**src/rtl/regfile_wr_arbiter_pkg.sv**
```systemverilog
// ============================================================================
// Module   : regfile_pkg
// Brief    : Shared register-file constants and the writeback request record.
// Revision : 1.0 - initial release
// ============================================================================
`default_nettype none

package regfile_pkg;

    localparam int                    REG_ADDR_W = 5;
    localparam logic [REG_ADDR_W-1:0] XZR_ADDR   = 5'd31;
    localparam int                    REG_DATA_W = 64;

    typedef struct packed {
        logic                  valid;
        logic [REG_ADDR_W-1:0] addr;
        logic [REG_DATA_W-1:0] data;
    } wr_req_t;

endpackage : regfile_pkg

`default_nettype wire

```
**src/rtl/regfile_wr_arbiter_if.sv**
```systemverilog
// ============================================================================
// Module   : regfile_wr_arbiter_if
// Brief    : Writeback requester handshakes plus the register-file write port.
// Revision : 1.0 - initial release
// ============================================================================
`default_nettype none

interface regfile_wr_arbiter_if
    import regfile_pkg::*;
#(
    parameter int DATA_W = REG_DATA_W,
    parameter int ADDR_W = REG_ADDR_W
);

    logic              req0_valid;
    logic [ADDR_W-1:0] req0_addr;
    logic [DATA_W-1:0] req0_data;
    logic              req0_ready;
    logic              req1_valid;
    logic [ADDR_W-1:0] req1_addr;
    logic [DATA_W-1:0] req1_data;
    logic              req1_ready;
    logic              wr_hold;
    logic              wr_en;
    logic [ADDR_W-1:0] wr_addr;
    logic [DATA_W-1:0] wr_data;

    // Requesters and the register file side.
    modport master (
        output req0_valid, req0_addr, req0_data,
        input  req0_ready,
        output req1_valid, req1_addr, req1_data,
        input  req1_ready,
        output wr_hold,
        input  wr_en, wr_addr, wr_data
    );

    // Arbiter side.
    modport slave (
        input  req0_valid, req0_addr, req0_data,
        output req0_ready,
        input  req1_valid, req1_addr, req1_data,
        output req1_ready,
        input  wr_hold,
        output wr_en, wr_addr, wr_data
    );

endinterface : regfile_wr_arbiter_if

`default_nettype wire

```
**src/rtl/regfile_wr_arbiter_rr_arb2.sv**
```systemverilog
// ============================================================================
// Module   : rr_arb2
// Brief    : Two-way round-robin grant with its priority flop.
// Revision : 1.0 - initial release
// ============================================================================
`default_nettype none

module rr_arb2
    import regfile_pkg::*;
(
    input  wire logic       clk_i,
    input  wire logic       rst_ni,
    input  wire logic [1:0] req_i,
    input  wire logic       hold_i,
    output logic      [1:0] gnt_o
);

    logic prio_q;
    logic prio_d;

    always_comb begin
        gnt_o  = 2'b00;
        prio_d = prio_q;
        // Grants are masked while reset is asserted so no handshake completes.
        if (rst_ni && !hold_i) begin
            case (req_i)
                2'b01:   gnt_o = 2'b01;
                2'b10:   gnt_o = 2'b10;
                2'b11:   gnt_o = prio_q ? 2'b10 : 2'b01;
                default: gnt_o = 2'b00;
            endcase
        end
        if (gnt_o[0]) begin
            prio_d = 1'b1;
        end else if (gnt_o[1]) begin
            prio_d = 1'b0;
        end
    end

    always_ff @(posedge clk_i or negedge rst_ni) begin
        if (!rst_ni) begin
            prio_q <= 1'b0;
        end else begin
            prio_q <= prio_d;
        end
    end

endmodule : rr_arb2

`default_nettype wire

```
**src/rtl/regfile_wr_arbiter.sv**
```systemverilog
// ============================================================================
// Module   : regfile_wr_arbiter
// Brief    : Shares the register-file write port between ALU and load writeback.
// Revision : 1.0 - initial release
// ============================================================================
`default_nettype none

module regfile_wr_arbiter
    import regfile_pkg::*;
#(
    parameter int DATA_W = 64,
    parameter int ADDR_W = 5,
    parameter int CNT_W  = 16
) (
    input  wire logic             clk_i,
    input  wire logic             rst_ni,
    regfile_wr_arbiter_if.slave   bus,
    output logic      [CNT_W-1:0] conflict_cnt_o
);

    logic [1:0]        w_gnt;
    logic              w_xfer;
    logic              w_deny;
    logic [ADDR_W-1:0] w_win_addr;
    logic [DATA_W-1:0] w_win_data;

    logic              wr_en_q,   wr_en_d;
    logic [ADDR_W-1:0] wr_addr_q, wr_addr_d;
    logic [DATA_W-1:0] wr_data_q, wr_data_d;
    logic [CNT_W-1:0]  cnt_q,     cnt_d;

    rr_arb2 u_arb (
        .clk_i  (clk_i),
        .rst_ni (rst_ni),
        .req_i  ({bus.req1_valid, bus.req0_valid}),
        .hold_i (bus.wr_hold),
        .gnt_o  (w_gnt)
    );

    assign bus.req0_ready = w_gnt[0];
    assign bus.req1_ready = w_gnt[1];
    assign w_xfer         = |w_gnt;
    assign w_deny         = (bus.req0_valid && !w_gnt[0]) || (bus.req1_valid && !w_gnt[1]);

    always_comb begin
        w_win_addr = bus.req0_addr;
        w_win_data = bus.req0_data;
        if (w_gnt[1]) begin
            w_win_addr = bus.req1_addr;
            w_win_data = bus.req1_data;
        end
    end

    always_comb begin
        wr_addr_d = wr_addr_q;
        wr_data_d = wr_data_q;
        cnt_d     = cnt_q;
        // Zero-register writes still load the stage but never raise the enable.
        wr_en_d   = w_xfer && (w_win_addr != ADDR_W'(XZR_ADDR));
        if (w_xfer) begin
            wr_addr_d = w_win_addr;
            wr_data_d = w_win_data;
        end
        if (w_deny && (cnt_q != {CNT_W{1'b1}})) begin
            cnt_d = cnt_q + CNT_W'(1);
        end
    end

    always_ff @(posedge clk_i or negedge rst_ni) begin
        if (!rst_ni) begin
            wr_en_q   <= 1'b0;
            wr_addr_q <= '0;
            wr_data_q <= '0;
            cnt_q     <= '0;
        end else begin
            wr_en_q   <= wr_en_d;
            wr_addr_q <= wr_addr_d;
            wr_data_q <= wr_data_d;
            cnt_q     <= cnt_d;
        end
    end

    assign bus.wr_en      = wr_en_q;
    assign bus.wr_addr    = wr_addr_q;
    assign bus.wr_data    = wr_data_q;
    assign conflict_cnt_o = cnt_q;

endmodule : regfile_wr_arbiter

`default_nettype wire

```
**src/flat_wrapper.sv**
```systemverilog
// flat-port wrapper written by rule: the top's interface ports become plain ports
module regfile_wr_arbiter_flat import regfile_pkg::*;
#(
    parameter int DATA_W = 64,
    parameter int ADDR_W = 5,
    parameter int CNT_W  = 16
)
  (clk_i, rst_ni, conflict_cnt_o, bus_req0_valid, bus_req0_addr, bus_req0_data, bus_req0_ready, bus_req1_valid, bus_req1_addr, bus_req1_data, bus_req1_ready, bus_wr_hold, bus_wr_en, bus_wr_addr, bus_wr_data);
  regfile_wr_arbiter_if #(.DATA_W(DATA_W), .ADDR_W(ADDR_W)) bus_i ();
  input  wire logic clk_i;
  input  wire logic rst_ni;
  output logic      [CNT_W-1:0] conflict_cnt_o;
  input wire logic [$bits(bus_i.req0_valid)-1:0] bus_req0_valid;
  input wire logic [$bits(bus_i.req0_addr)-1:0] bus_req0_addr;
  input wire logic [$bits(bus_i.req0_data)-1:0] bus_req0_data;
  output wire logic [$bits(bus_i.req0_ready)-1:0] bus_req0_ready;
  input wire logic [$bits(bus_i.req1_valid)-1:0] bus_req1_valid;
  input wire logic [$bits(bus_i.req1_addr)-1:0] bus_req1_addr;
  input wire logic [$bits(bus_i.req1_data)-1:0] bus_req1_data;
  output wire logic [$bits(bus_i.req1_ready)-1:0] bus_req1_ready;
  input wire logic [$bits(bus_i.wr_hold)-1:0] bus_wr_hold;
  output wire logic [$bits(bus_i.wr_en)-1:0] bus_wr_en;
  output wire logic [$bits(bus_i.wr_addr)-1:0] bus_wr_addr;
  output wire logic [$bits(bus_i.wr_data)-1:0] bus_wr_data;
  assign bus_i.req0_valid = bus_req0_valid;
  assign bus_i.req0_addr = bus_req0_addr;
  assign bus_i.req0_data = bus_req0_data;
  assign bus_req0_ready = bus_i.req0_ready;
  assign bus_i.req1_valid = bus_req1_valid;
  assign bus_i.req1_addr = bus_req1_addr;
  assign bus_i.req1_data = bus_req1_data;
  assign bus_req1_ready = bus_i.req1_ready;
  assign bus_i.wr_hold = bus_wr_hold;
  assign bus_wr_en = bus_i.wr_en;
  assign bus_wr_addr = bus_i.wr_addr;
  assign bus_wr_data = bus_i.wr_data;
  regfile_wr_arbiter #(.DATA_W(DATA_W), .ADDR_W(ADDR_W), .CNT_W(CNT_W)) u_core (.clk_i(clk_i), .rst_ni(rst_ni), .bus(bus_i), .conflict_cnt_o(conflict_cnt_o));
endmodule
```
**config.mk**
```make
export PLATFORM = asap7
export DESIGN_NAME = regfile_wr_arbiter_flat
export DESIGN_NICKNAME = d
export VERILOG_FILES = /design/src/rtl/regfile_wr_arbiter_pkg.sv /design/src/rtl/regfile_wr_arbiter_if.sv /design/src/rtl/regfile_wr_arbiter_rr_arb2.sv /design/src/rtl/regfile_wr_arbiter.sv /design/src/flat_wrapper.sv
export SDC_FILE = /design/constraint.sdc
export NUM_CORES = 1
export LEC_CHECK = 0
export ABC_CLOCK_PERIOD_IN_PS = 320
export BUFFER_PORTS_ARGS = -buffer_cell BUFx2_ASAP7_75t_R
export CAP_MARGIN = 30
export CORE_UTILIZATION = 45
export CORNER = BC
export CTS_CLUSTER_DIAMETER = 5
export DETAILED_ROUTE_END_ITERATION = 6
export GPL_TIMING_DRIVEN = 1
export PLACE_DENSITY = 0.74
export SLEW_MARGIN = 5
export SYNTH_ARGS = -nofsm -noshare
export SYNTH_HDL_FRONTEND = slang
export SYNTH_HIERARCHICAL = 1
export SYNTH_MINIMUM_KEEP_SIZE = 0
export SYNTH_SLANG_ARGS = --single-unit
```
**constraint.sdc**
```tcl
# times in ps, capacitances in fF
create_clock -name clk_i -period 320 [get_ports clk_i]
set_clock_uncertainty 15 [all_clocks]
set_input_delay 64 -clock clk_i [delete_from_list [all_inputs] [get_ports clk_i]]
set_output_delay 64 -clock clk_i [all_outputs]
set_load 1 [all_outputs]
```
==> flow_summary_export.csv, run 1 <==
group,metric,value,unit
die,die_h,14.58,um
critical_path,cp.arrival,212,ps
status,status,"complete, no violations",
cts,cts_tree,"built",
synth,ys.flop_type,"DFFASRHQNx1",
grt,grt-ovfl-total,0,
critical_path,critPathLaunchType,"flop",
critical_path,cp_slowest_stage_delay,53,ps
synth,syn_avg_cell_area,0.1299,sq um
grt,grt.total_usage,9.971,%
power,p_leak,0.05077,uW
sta,rsz0062_at_grt,"no",
sta,timing.fmax,3431,MHz
critical_path,endpoint_kind,"output port",
cts,cts-root-buf,"BUFx4",
synth,synth_area,71.17,sq um
route,routedWlPerCell,1.861,um
synth,yosys_warnings,34,
critical_path,worstPathRequired,241,ps
grt,grt_max_degree,138,
sta,tightest_slew,179.2,ps
synth,seq_area_frac_synth,46.34,%
worst_hold_path,worstHoldPathCells,2,
cts,ctsHtreeMaxLevel,3,
final_layout,fin_nets,990,
route,num_vias,5864,
worst_hold_path,hold_path_class,"in -> reg",
sta,slew_violations,0,
cts,cts_hold_buf,0,
die,design.core.area,155.6,sq um
route,via_per_inst,6.212,
final_layout,antenna_cells,0,
route,postRouteAntennaNets,0,
die,num_rows,46,
critical_path,path_max_fanout,71,
route,drtPass1Iterations,3,
placed_design,portBuffers,230,
cts,cts_buffers,9,
grt,grt_pass1_wl,2.732,mm
final_layout,drive_gt1_share,47.89,%
die,die_area,212.4,sq um
power,power-per-cell-area,16040,mW/mm^2
route,drt_first_iter_violations,184,
synth,synthArstFlopShare,100.0,%
critical_path,r2r_cells,6,
die,die_x,14.58,um
sta,tns,0,ps
sta,hold_viol_final,0,
route,m4_length,221,um
critical_path,path_cells,"NAND2x1 -> AND4x2 -> BUFx6f -> BUFx2",
cts,cts_max_path_buffers,2,
job,drv_cap,0,
placed_design,dp_slack,31.80,ps
grt,grt_pass1_vias,5772,
route,routed_wl,1.757,mm
route,route.detailed.drc,0,
critical_path,crit_type,"reg -> out",
final_layout,finalNonFillerCells,944,
placed_design,placed_cells,928,
cts,clk_pin_slew_worst_paths,19,ps
synth,synth_area_leaders,"DFFASRHQNx1, OA21x2, OR3x1",
final_layout,syn_to_final_growth,32.84,%
power,finalPower,1516,uW
critical_path,crit_slowest_cell,"DFFASRHQNx1",
route,wl_m3,798,um
synth,synth_seq_cells,87,
synth,synthesis.instances,548,
sta,setup_violations,0,
die,io_pins,231,
sta,fin_ws,28.53,ps
power,vdd_ir_drop_max,3.374,mV
cts,clk_latency,47,ps
sta,fin_crit_sh,91.08,%
synth,synth_cell_types,29,
die,initial_utilization,45.74,%
route,m2Wirelength,631,um
synth,yosysTopAreaCell,"DFFASRHQNx1",
cts,clkSinkCount,87,
sta,relSlewSlack,44.00,%
sta,post-route-min-period,291.5,ps
cts,cts-resized-gates,0,
cts,cts_setup_buffers,0,
placed_design,dpl.hpwl,1.296,mm
placed_design,gp_congestion,0.5958,
synth,synth_top_area_share,46.34,%
==> power breakdown <==
part,switching (uW),internal [uW]
clock,137,118
sequential,99.5,534
combinational,252,375
total,489,1030
==> worst paths after layout <==
| path | startpoint | endpoint | slack [ps] |
|---|---|---|---|
| min in group asynchronous | rst_ni | u_core/conflict_cnt_o[3] | 14 |
| max | u_core/u_arb/prio_q | bus_req1_ready | 29 |
| min reg2reg | u_core/conflict_cnt_o[15] | u_core/conflict_cnt_o[15] | 25 |
| max in group asynchronous | rst_ni | u_core/bus.wr_data[41] | 230 |
| min | bus_req1_addr[2] | u_core/bus.wr_en | 6 |
| max reg2reg | u_core/u_arb/prio_q | u_core/bus.wr_data[47] | 54 |
==> critical path, delay by kind of cell (launching register included) <==
kind          cells  cell delay [ps]
buf+inv           2               54
flops             1               53
simple gates      2               47
==> cell families after synthesis <==
logic type	count (synthesis)	synth area share, %
AND/OR/NAND/NOR	239	29.89
buffers and inverters	126	9.199
flip-flops	87	46.34
AO/OA/AOI/OAI	86	12.58
XOR/XNOR	8	1.864
other	2	0.1229
==> synth_stat cells, drive strengths merged (3+ instances only) <==
| cell type | n |
|---|---|
| XNOR2 | 8 |
| NAND2 | 5 |
| OA21 | 73 |
| AOI22 | 3 |
| OR3 | 77 |
| AND2 | 70 |
| DFFASRHQN | 87 |
| INV | 94 |
| AO21 | 4 |
| OR4 | 6 |
| NOR2 | 71 |
| BUF | 32 |
==> cell usage in the layout, fill, tap and decap left out, types with 3 or more instances in the layout <==
cell type	n
TIEHIx1	87
NOR2x1	71
OR4x1	6
OR3x1	74
XNOR2x2	5
OA21x2	73
BUFx2	233
XNOR2x1	3
INVx1	92
NAND2x1	5
AOI22x1	3
DFFASRHQNx1	87
AND2x2	70
AO21x1	4
BUFx4	9
==> sequential cells by signal, indices dropped and copies added (netlist names) <==
register	count
u_core/u_arb/prio_q	1
u_core/bus.wr_data	64
u_core/conflict_cnt_o	16
u_core/bus.wr_en	1
u_core/bus.wr_addr	5
==> metal layers <==
metal / GRT usage, % / part of all wire [%] / up-vias
M6: 0 / 0 / 0
M1: - / - / 2221
M7: 0 / 0 / -
M2: 22.31 / 36 / 3071
M5: 4.267 / 6.0 / 0
M3: 18.84 / 45 / 450
M4: 3.795 / 13 / 122
==> through the flow <==
step | util, % | cell area [sq um] | hold slack (ps)
after floorplan | - | 74.88 | 23.32
after global placement | 59.66 | 92.83 | 25.01
after detailed placement | 59.66 | 92.83 | 24.73
after CTS | 60.76 | 94.54 | 4.581
after global routing | 60.76 | 94.54 | 3.486
final | 60.76 | 94.54 | 5.718
==> cell type report <==
cell class / instances / area [sq um]
multi-input combinational: 333 / 31.55
fill: 859 / 61.06
timing repair buffer: 235 / 17.67
tap: 92 / 2.683
inverter: 94 / 4.141
tie: 87 / 3.805
sequential: 87 / 32.98
clock inverter: 2 / 0.1604
clock buffer: 14 / 1.545
Note: power is estimated with default switching activity, not from simulation.
==> run 2: changes to the inputs <==
--- a/config.mk
+++ b/config.mk
@@ -8,6 +8,7 @@
 export ABC_CLOCK_PERIOD_IN_PS = 320
 export BUFFER_PORTS_ARGS = -buffer_cell BUFx2_ASAP7_75t_R
 export CAP_MARGIN = 30
+export CORE_MARGIN = 1.2
 export CORE_UTILIZATION = 45
 export CORNER = BC
 export CTS_CLUSTER_DIAMETER = 5
==> flow_summary_export.csv, run 2 (synthesis gave the netlist of run 1 again) <==
group,metric,value,unit
placed_design,gp_congestion,0.5791,
route,routedWlPerCell,1.945,um
die,initial_utilization,45.74,%
power,power-per-cell-area,16090,mW/mm^2
grt,grt_max_degree,85,
power,p_leak,0.05064,uW
status,status,"complete, no violations",
die,die_area,224.3,sq um
cts,clk_pin_slew_worst_paths,20,ps
route,postRouteAntennaNets,0,
power,pwr-share-seq,41.7,%
final_layout,antenna_cells,0,
final_layout,regArea,32.98,sq um
die,design.core.area,155.6,sq um
route,num_vias,5986,
grt,grt_pass1_vias,5758,
sta,timing.fmax,3506,MHz
sta,tns,0,ps
final_layout,layout_commonest_cell,"BUFx2",
route,drtPass1Iterations,4,
placed_design,dp_slack,48.26,ps
grt,grt.total_usage,9.800,%
sta,holdWs,5.905,ps
cts,cts_setup_buffers,0,
sta,tightest_slew,209.6,ps
critical_path,crit_type,"reg -> out",
cts,clkSinkCount,87,
cts,cts-root-buf,"BUFx4",
route,via_per_inst,6.334,
critical_path,path_max_fanout,24,
power,p_clk_share,16.9,%
cts,cts_hold_buf,0,
sta,setup_violations,0,
cts,cts_buffers,9,
sta,relSlewSlack,34.51,%
final_layout,fin_area,94.41,sq um
grt,grt_pass1_wl,2.848,mm
sta,post-route-min-period,285.2,ps
sta,slew_violations,0,
sta,hold_viol_final,0,
critical_path,endpoint_kind,"output port",
power,switchingPower,492.4,uW
worst_hold_path,hold_path_class,"in -> reg",
job,drv_cap,0,
grt,grt-ovfl-total,0,
power,comb_power_share,41.4,%
die,die_h,14.98,um
cts,cts-resized-gates,0,
final_layout,syn_to_final_growth,32.66,%
power,sw_frac_of_total,32.42,%
power,p_int,1026,uW
route,drt_first_iter_violations,170,
cts,cts_max_path_buffers,2,
placed_design,place_area,92.71,sq um
route,routed_wl,1.838,mm
placed_design,dpl.hpwl,1.379,mm
cts,ctsHtreeMaxLevel,3,
die,io_pins,231,
final_layout,multi_input_area,31.55,sq um
die,num_rows,46,
placed_design,portBuffers,230,
final_layout,fin_nets,992,
cts,clk_latency,49,ps
sta,fin_ws,34.79,ps
sta,fin_crit_sh,89.13,%
critical_path,worstPathRequired,241,ps
final_layout,largest_reg_flops,64,
route,route.detailed.drc,0,
critical_path,critPathLaunchType,"flop",
cts,cts_tree,"built",
die,die_x,14.98,um
sta,rsz0062_at_grt,"no",
final_layout,fillers,855,
critical_path,cp.arrival,206,ps
final_layout,fin_util,60.67,%
final_layout,most-common-layout-cells,"BUFx2, INVx1, DFFASRHQNx1, TIEHIx1, OR3x1",
final_layout,drive_gt1_share,47.95,%
power,vdd_ir_drop_max,3.778,mV
## run 2: path summary, 6_finish.rpt
| check | start | to | slack [ps] | cells after the start |
|---|---|---|---|---|
| worst min-delay path | bus_req1_addr[2] | u_core/bus.wr_en | 6 | 2 |
| worst max-delay path | u_core/u_arb/prio_q | bus_req1_ready | 35 | 4 |
| worst min register to register | u_core/conflict_cnt_o[15] | u_core/conflict_cnt_o[15] | 26 | 1 |
| worst max register to register | u_core/u_arb/prio_q | u_core/bus.wr_data[17] | 55 | 5 |
| min in group asynchronous | rst_ni | u_core/u_arb/prio_q | 21 | 2 |
| max in group asynchronous | rst_ni | u_core/bus.wr_data[29] | 226 | 2 |
## run 2: final cells by class
cell class                 count  area share, %
sequential                    87          34.93
clock inverter                 2         0.1853
tie                           87          4.031
tap                           92          2.842
timing repair buffer         237          18.59
inverter                      94          4.386
multi-input combinational    333          33.42
clock buffer                  13          1.606
## run 2: through the flow
stage / total power [uW] / cells
6_report: 1519 / 945
5_1_grt: 1572 / 945
4_1_cts: 1523 / 945
3_5_place_dp: 1270 / 930
3_3_place_gp: 1261 / 930
2_1_floorplan: 1054 / 633
## run 2: power groups by stage
stage / clock [uW] / sequential (uW) / combinational (uW)
floorplan: 0 / 632 / 422
global placement: 0 / 642 / 619
detailed placement: 0 / 643 / 627
CTS: 259 / 633 / 630
global route: 271 / 641 / 661
finish: 256 / 633 / 629
## run 2: metal layers
layer	part of all wire, %	global-route usage [%]	up-vias	routed length [um]
M1	-	-	2223	-
M2	36	22.01	3096	665
M3	44	17.89	538	807
M4	12	3.552	129	226
M5	7.5	5.083	0	138
M6	0	0	0	0
M7	0	0	-	0
## run 2: worst max-delay path: stages, from the launching register on
cell         delay (ps)
DFFASRHQNx1          53
NAND2x1              15
AND4x2               31
BUFx3                31
BUFx2                22
==> run 3: changes to the inputs <==
--- a/config.mk
+++ b/config.mk
@@ -8,13 +8,15 @@
 export ABC_CLOCK_PERIOD_IN_PS = 320
 export BUFFER_PORTS_ARGS = -buffer_cell BUFx2_ASAP7_75t_R
 export CAP_MARGIN = 30
+export CELL_PAD_IN_SITES_DETAIL_PLACEMENT = 0
+export CELL_PAD_IN_SITES_GLOBAL_PLACEMENT = 2
 export CORE_MARGIN = 1.2
-export CORE_UTILIZATION = 45
+export CORE_UTILIZATION = 30
 export CORNER = BC
 export CTS_CLUSTER_DIAMETER = 5
 export DETAILED_ROUTE_END_ITERATION = 6
 export GPL_TIMING_DRIVEN = 1
-export PLACE_DENSITY = 0.74
+export PLACE_DENSITY = 0.81
 export SLEW_MARGIN = 5
 export SYNTH_ARGS = -nofsm -noshare
 export SYNTH_HDL_FRONTEND = slang
==> flow_summary_export.csv, run 3 (synthesis gave the netlist of run 1 again) <==
group,metric,value,unit
status,status,"complete, no violations",
cts,clkSinkCount,87,
worst_hold_path,hold_path_class,"in -> async",
sta,fin_crit_sh,90.37,%
final_layout,drive_gt1_share,48.01,%
power,switchingPower,515.3,uW
cts,cts-resized-gates,0,
critical_path,crit_type,"reg -> out",
final_layout,multi_input_area,31.55,sq um
power,vdd_ir_drop_max,3.437,mV
route,via_per_inst,6.032,
sta,fin_ws,30.83,ps
critical_path,reg2reg_slack,50,ps
grt,grt.total_usage,7.470,%
cts,cts_hold_buf,1,
critical_path,endpoint_kind,"output port",
final_layout,antenna_cells,0,
placed_design,dp_slack,35.97,ps
route,route.detailed.drc,0,
cts,cts_max_path_buffers,2,
die,num_rows,56,
sta,relSlewSlack,27.05,%
die,die_h,17.80,um
critical_path,path_max_fanout,71,
final_layout,most-common-layout-cells,"BUFx2, INVx1, DFFASRHQNx1, TIEHIx1, OR3x1",
final_layout,fin_nets,992,
power,finalPower,1522,uW
route,routedWlPerCell,2.037,um
die,die_x,17.80,um
cts,cts_buffers,9,
power,pwr-share-seq,41.5,%
critical_path,critPathLaunchType,"flop",
placed_design,gp_congestion,0.5164,
die,die_area,316.9,sq um
power,comb_power_share,41.0,%
route,m4_length,227,um
route,routed_wl,1.968,mm
die,io_pins,231,
die,initial_utilization,30.69,%
grt,grt_pass1_vias,5450,
placed_design,dpl.hpwl,1.404,mm
cts,clk_pin_slew_worst_paths,23,ps
sta,setup_violations,0,
route,drtPass1Iterations,4,
cts,ctsHtreeMaxLevel,3,
critical_path,worstPathRequired,241,ps
critical_path,cp.arrival,210,ps
route,wl_m3,765,um
sta,tns,0,ps
power,p_clk_share,17.4,%
cts,clk_latency,50,ps
route,m2Wirelength,837,um
sta,timing.fmax,3458,MHz
cts,cts_tree,"built",
grt,grt-ovfl-total,0,
final_layout,layout_commonest_cell,"BUFx2",
grt,grt_max_degree,93,
route,num_vias,5827,
final_layout,syn_to_final_growth,34.13,%
final_layout,fillers,1269,
die,design.core.area,231.9,sq um
sta,slew_violations,0,
grt,grt_pass1_wl,3.016,mm
final_layout,regArea,32.98,sq um
route,postRouteAntennaNets,0,
cts,cts-root-buf,"BUFx4",
job,drv_cap,0,
route,drt_first_iter_violations,112,
sta,post-route-min-period,289.2,ps
cts,cts_setup_buffers,0,
power,p_int,1006,uW
power,p_leak,0.05065,uW
sta,tightest_slew,233.4,ps
placed_design,portBuffers,230,
final_layout,largest_reg_flops,64,
sta,hold_viol_final,0,
sta,rsz0062_at_grt,"no",
power,power-per-cell-area,15940,mW/mm^2
power,sw_frac_of_total,33.86,%
## run 3: cell count changes in the layout (fill, tap and decap cells not counted)
cell          delta
INVx5            +1
BUFx6f           +1
CKINVDCx6p67     +1
BUFx8            -2
CKINVDCx5p33     +1
BUFx3            -3
INVx4            +1
BUFx2            +1
## run 3: power by group through the flow
stage / Clock [uW] / Combinational [uW] / Sequential (uW)
2_1_floorplan: 0 / 422 / 632
3_3_place_gp: 0 / 629 / 643
3_5_place_dp: 0 / 627 / 643
4_1_cts: 271 / 630 / 632
5_1_grt: 284 / 661 / 640
6_report: 265 / 625 / 632
## run 3: worst max-delay path, cell delays in order, from the launching register on
cell         delay, ps
DFFASRHQNx1         53
NAND2x1             14
AND4x2              30
BUFx6f              36
BUFx2               25
## run 3: area by class of cell
cell class                 instances  area share, %
tap                              112          3.421
sequential                        87          34.55
clock inverter                     6          1.084
tie                               87          3.987
clock buffer                      10          1.146
timing repair buffer             237          18.42
multi-input combinational        333          33.05
inverter                          94          4.338
## run 3: path summary, 6_finish.rpt
kind	from	to	cells after the start
min reg2reg	u_core/conflict_cnt_o[3]	u_core/conflict_cnt_o[3]	1
min	rst_ni	u_core/conflict_cnt_o[7]	2
min in group clk_i	bus_req1_data[50]	u_core/bus.wr_data[50]	2
max	u_core/u_arb/prio_q	bus_req1_ready	4
max in group asynchronous	rst_ni	u_core/bus.wr_data[19]	3
max reg2reg	u_core/u_arb/prio_q	u_core/bus.wr_data[6]	5
## run 3: per-layer routing
metal | GRT usage (%) | vias up
M7 | 0 | -
M6 | 0 | 0
M5 | 3.744 | 2
M4 | 3.763 | 119
M3 | 11.99 | 398
M2 | 17.88 | 3082
M1 | - | 2226
## run 3: stage by stage
stage	hold slack, ps	area, sq um	utilization, %	cells
2_1_floorplan	23.32	74.88	-	633
3_3_place_gp	25.84	93.18	40.18	948
3_5_place_dp	26.11	93.18	40.18	948
4_1_cts	1.563	95.38	41.13	965
5_1_grt	3.264	95.46	41.17	966
6_report	5.890	95.46	41.17	966
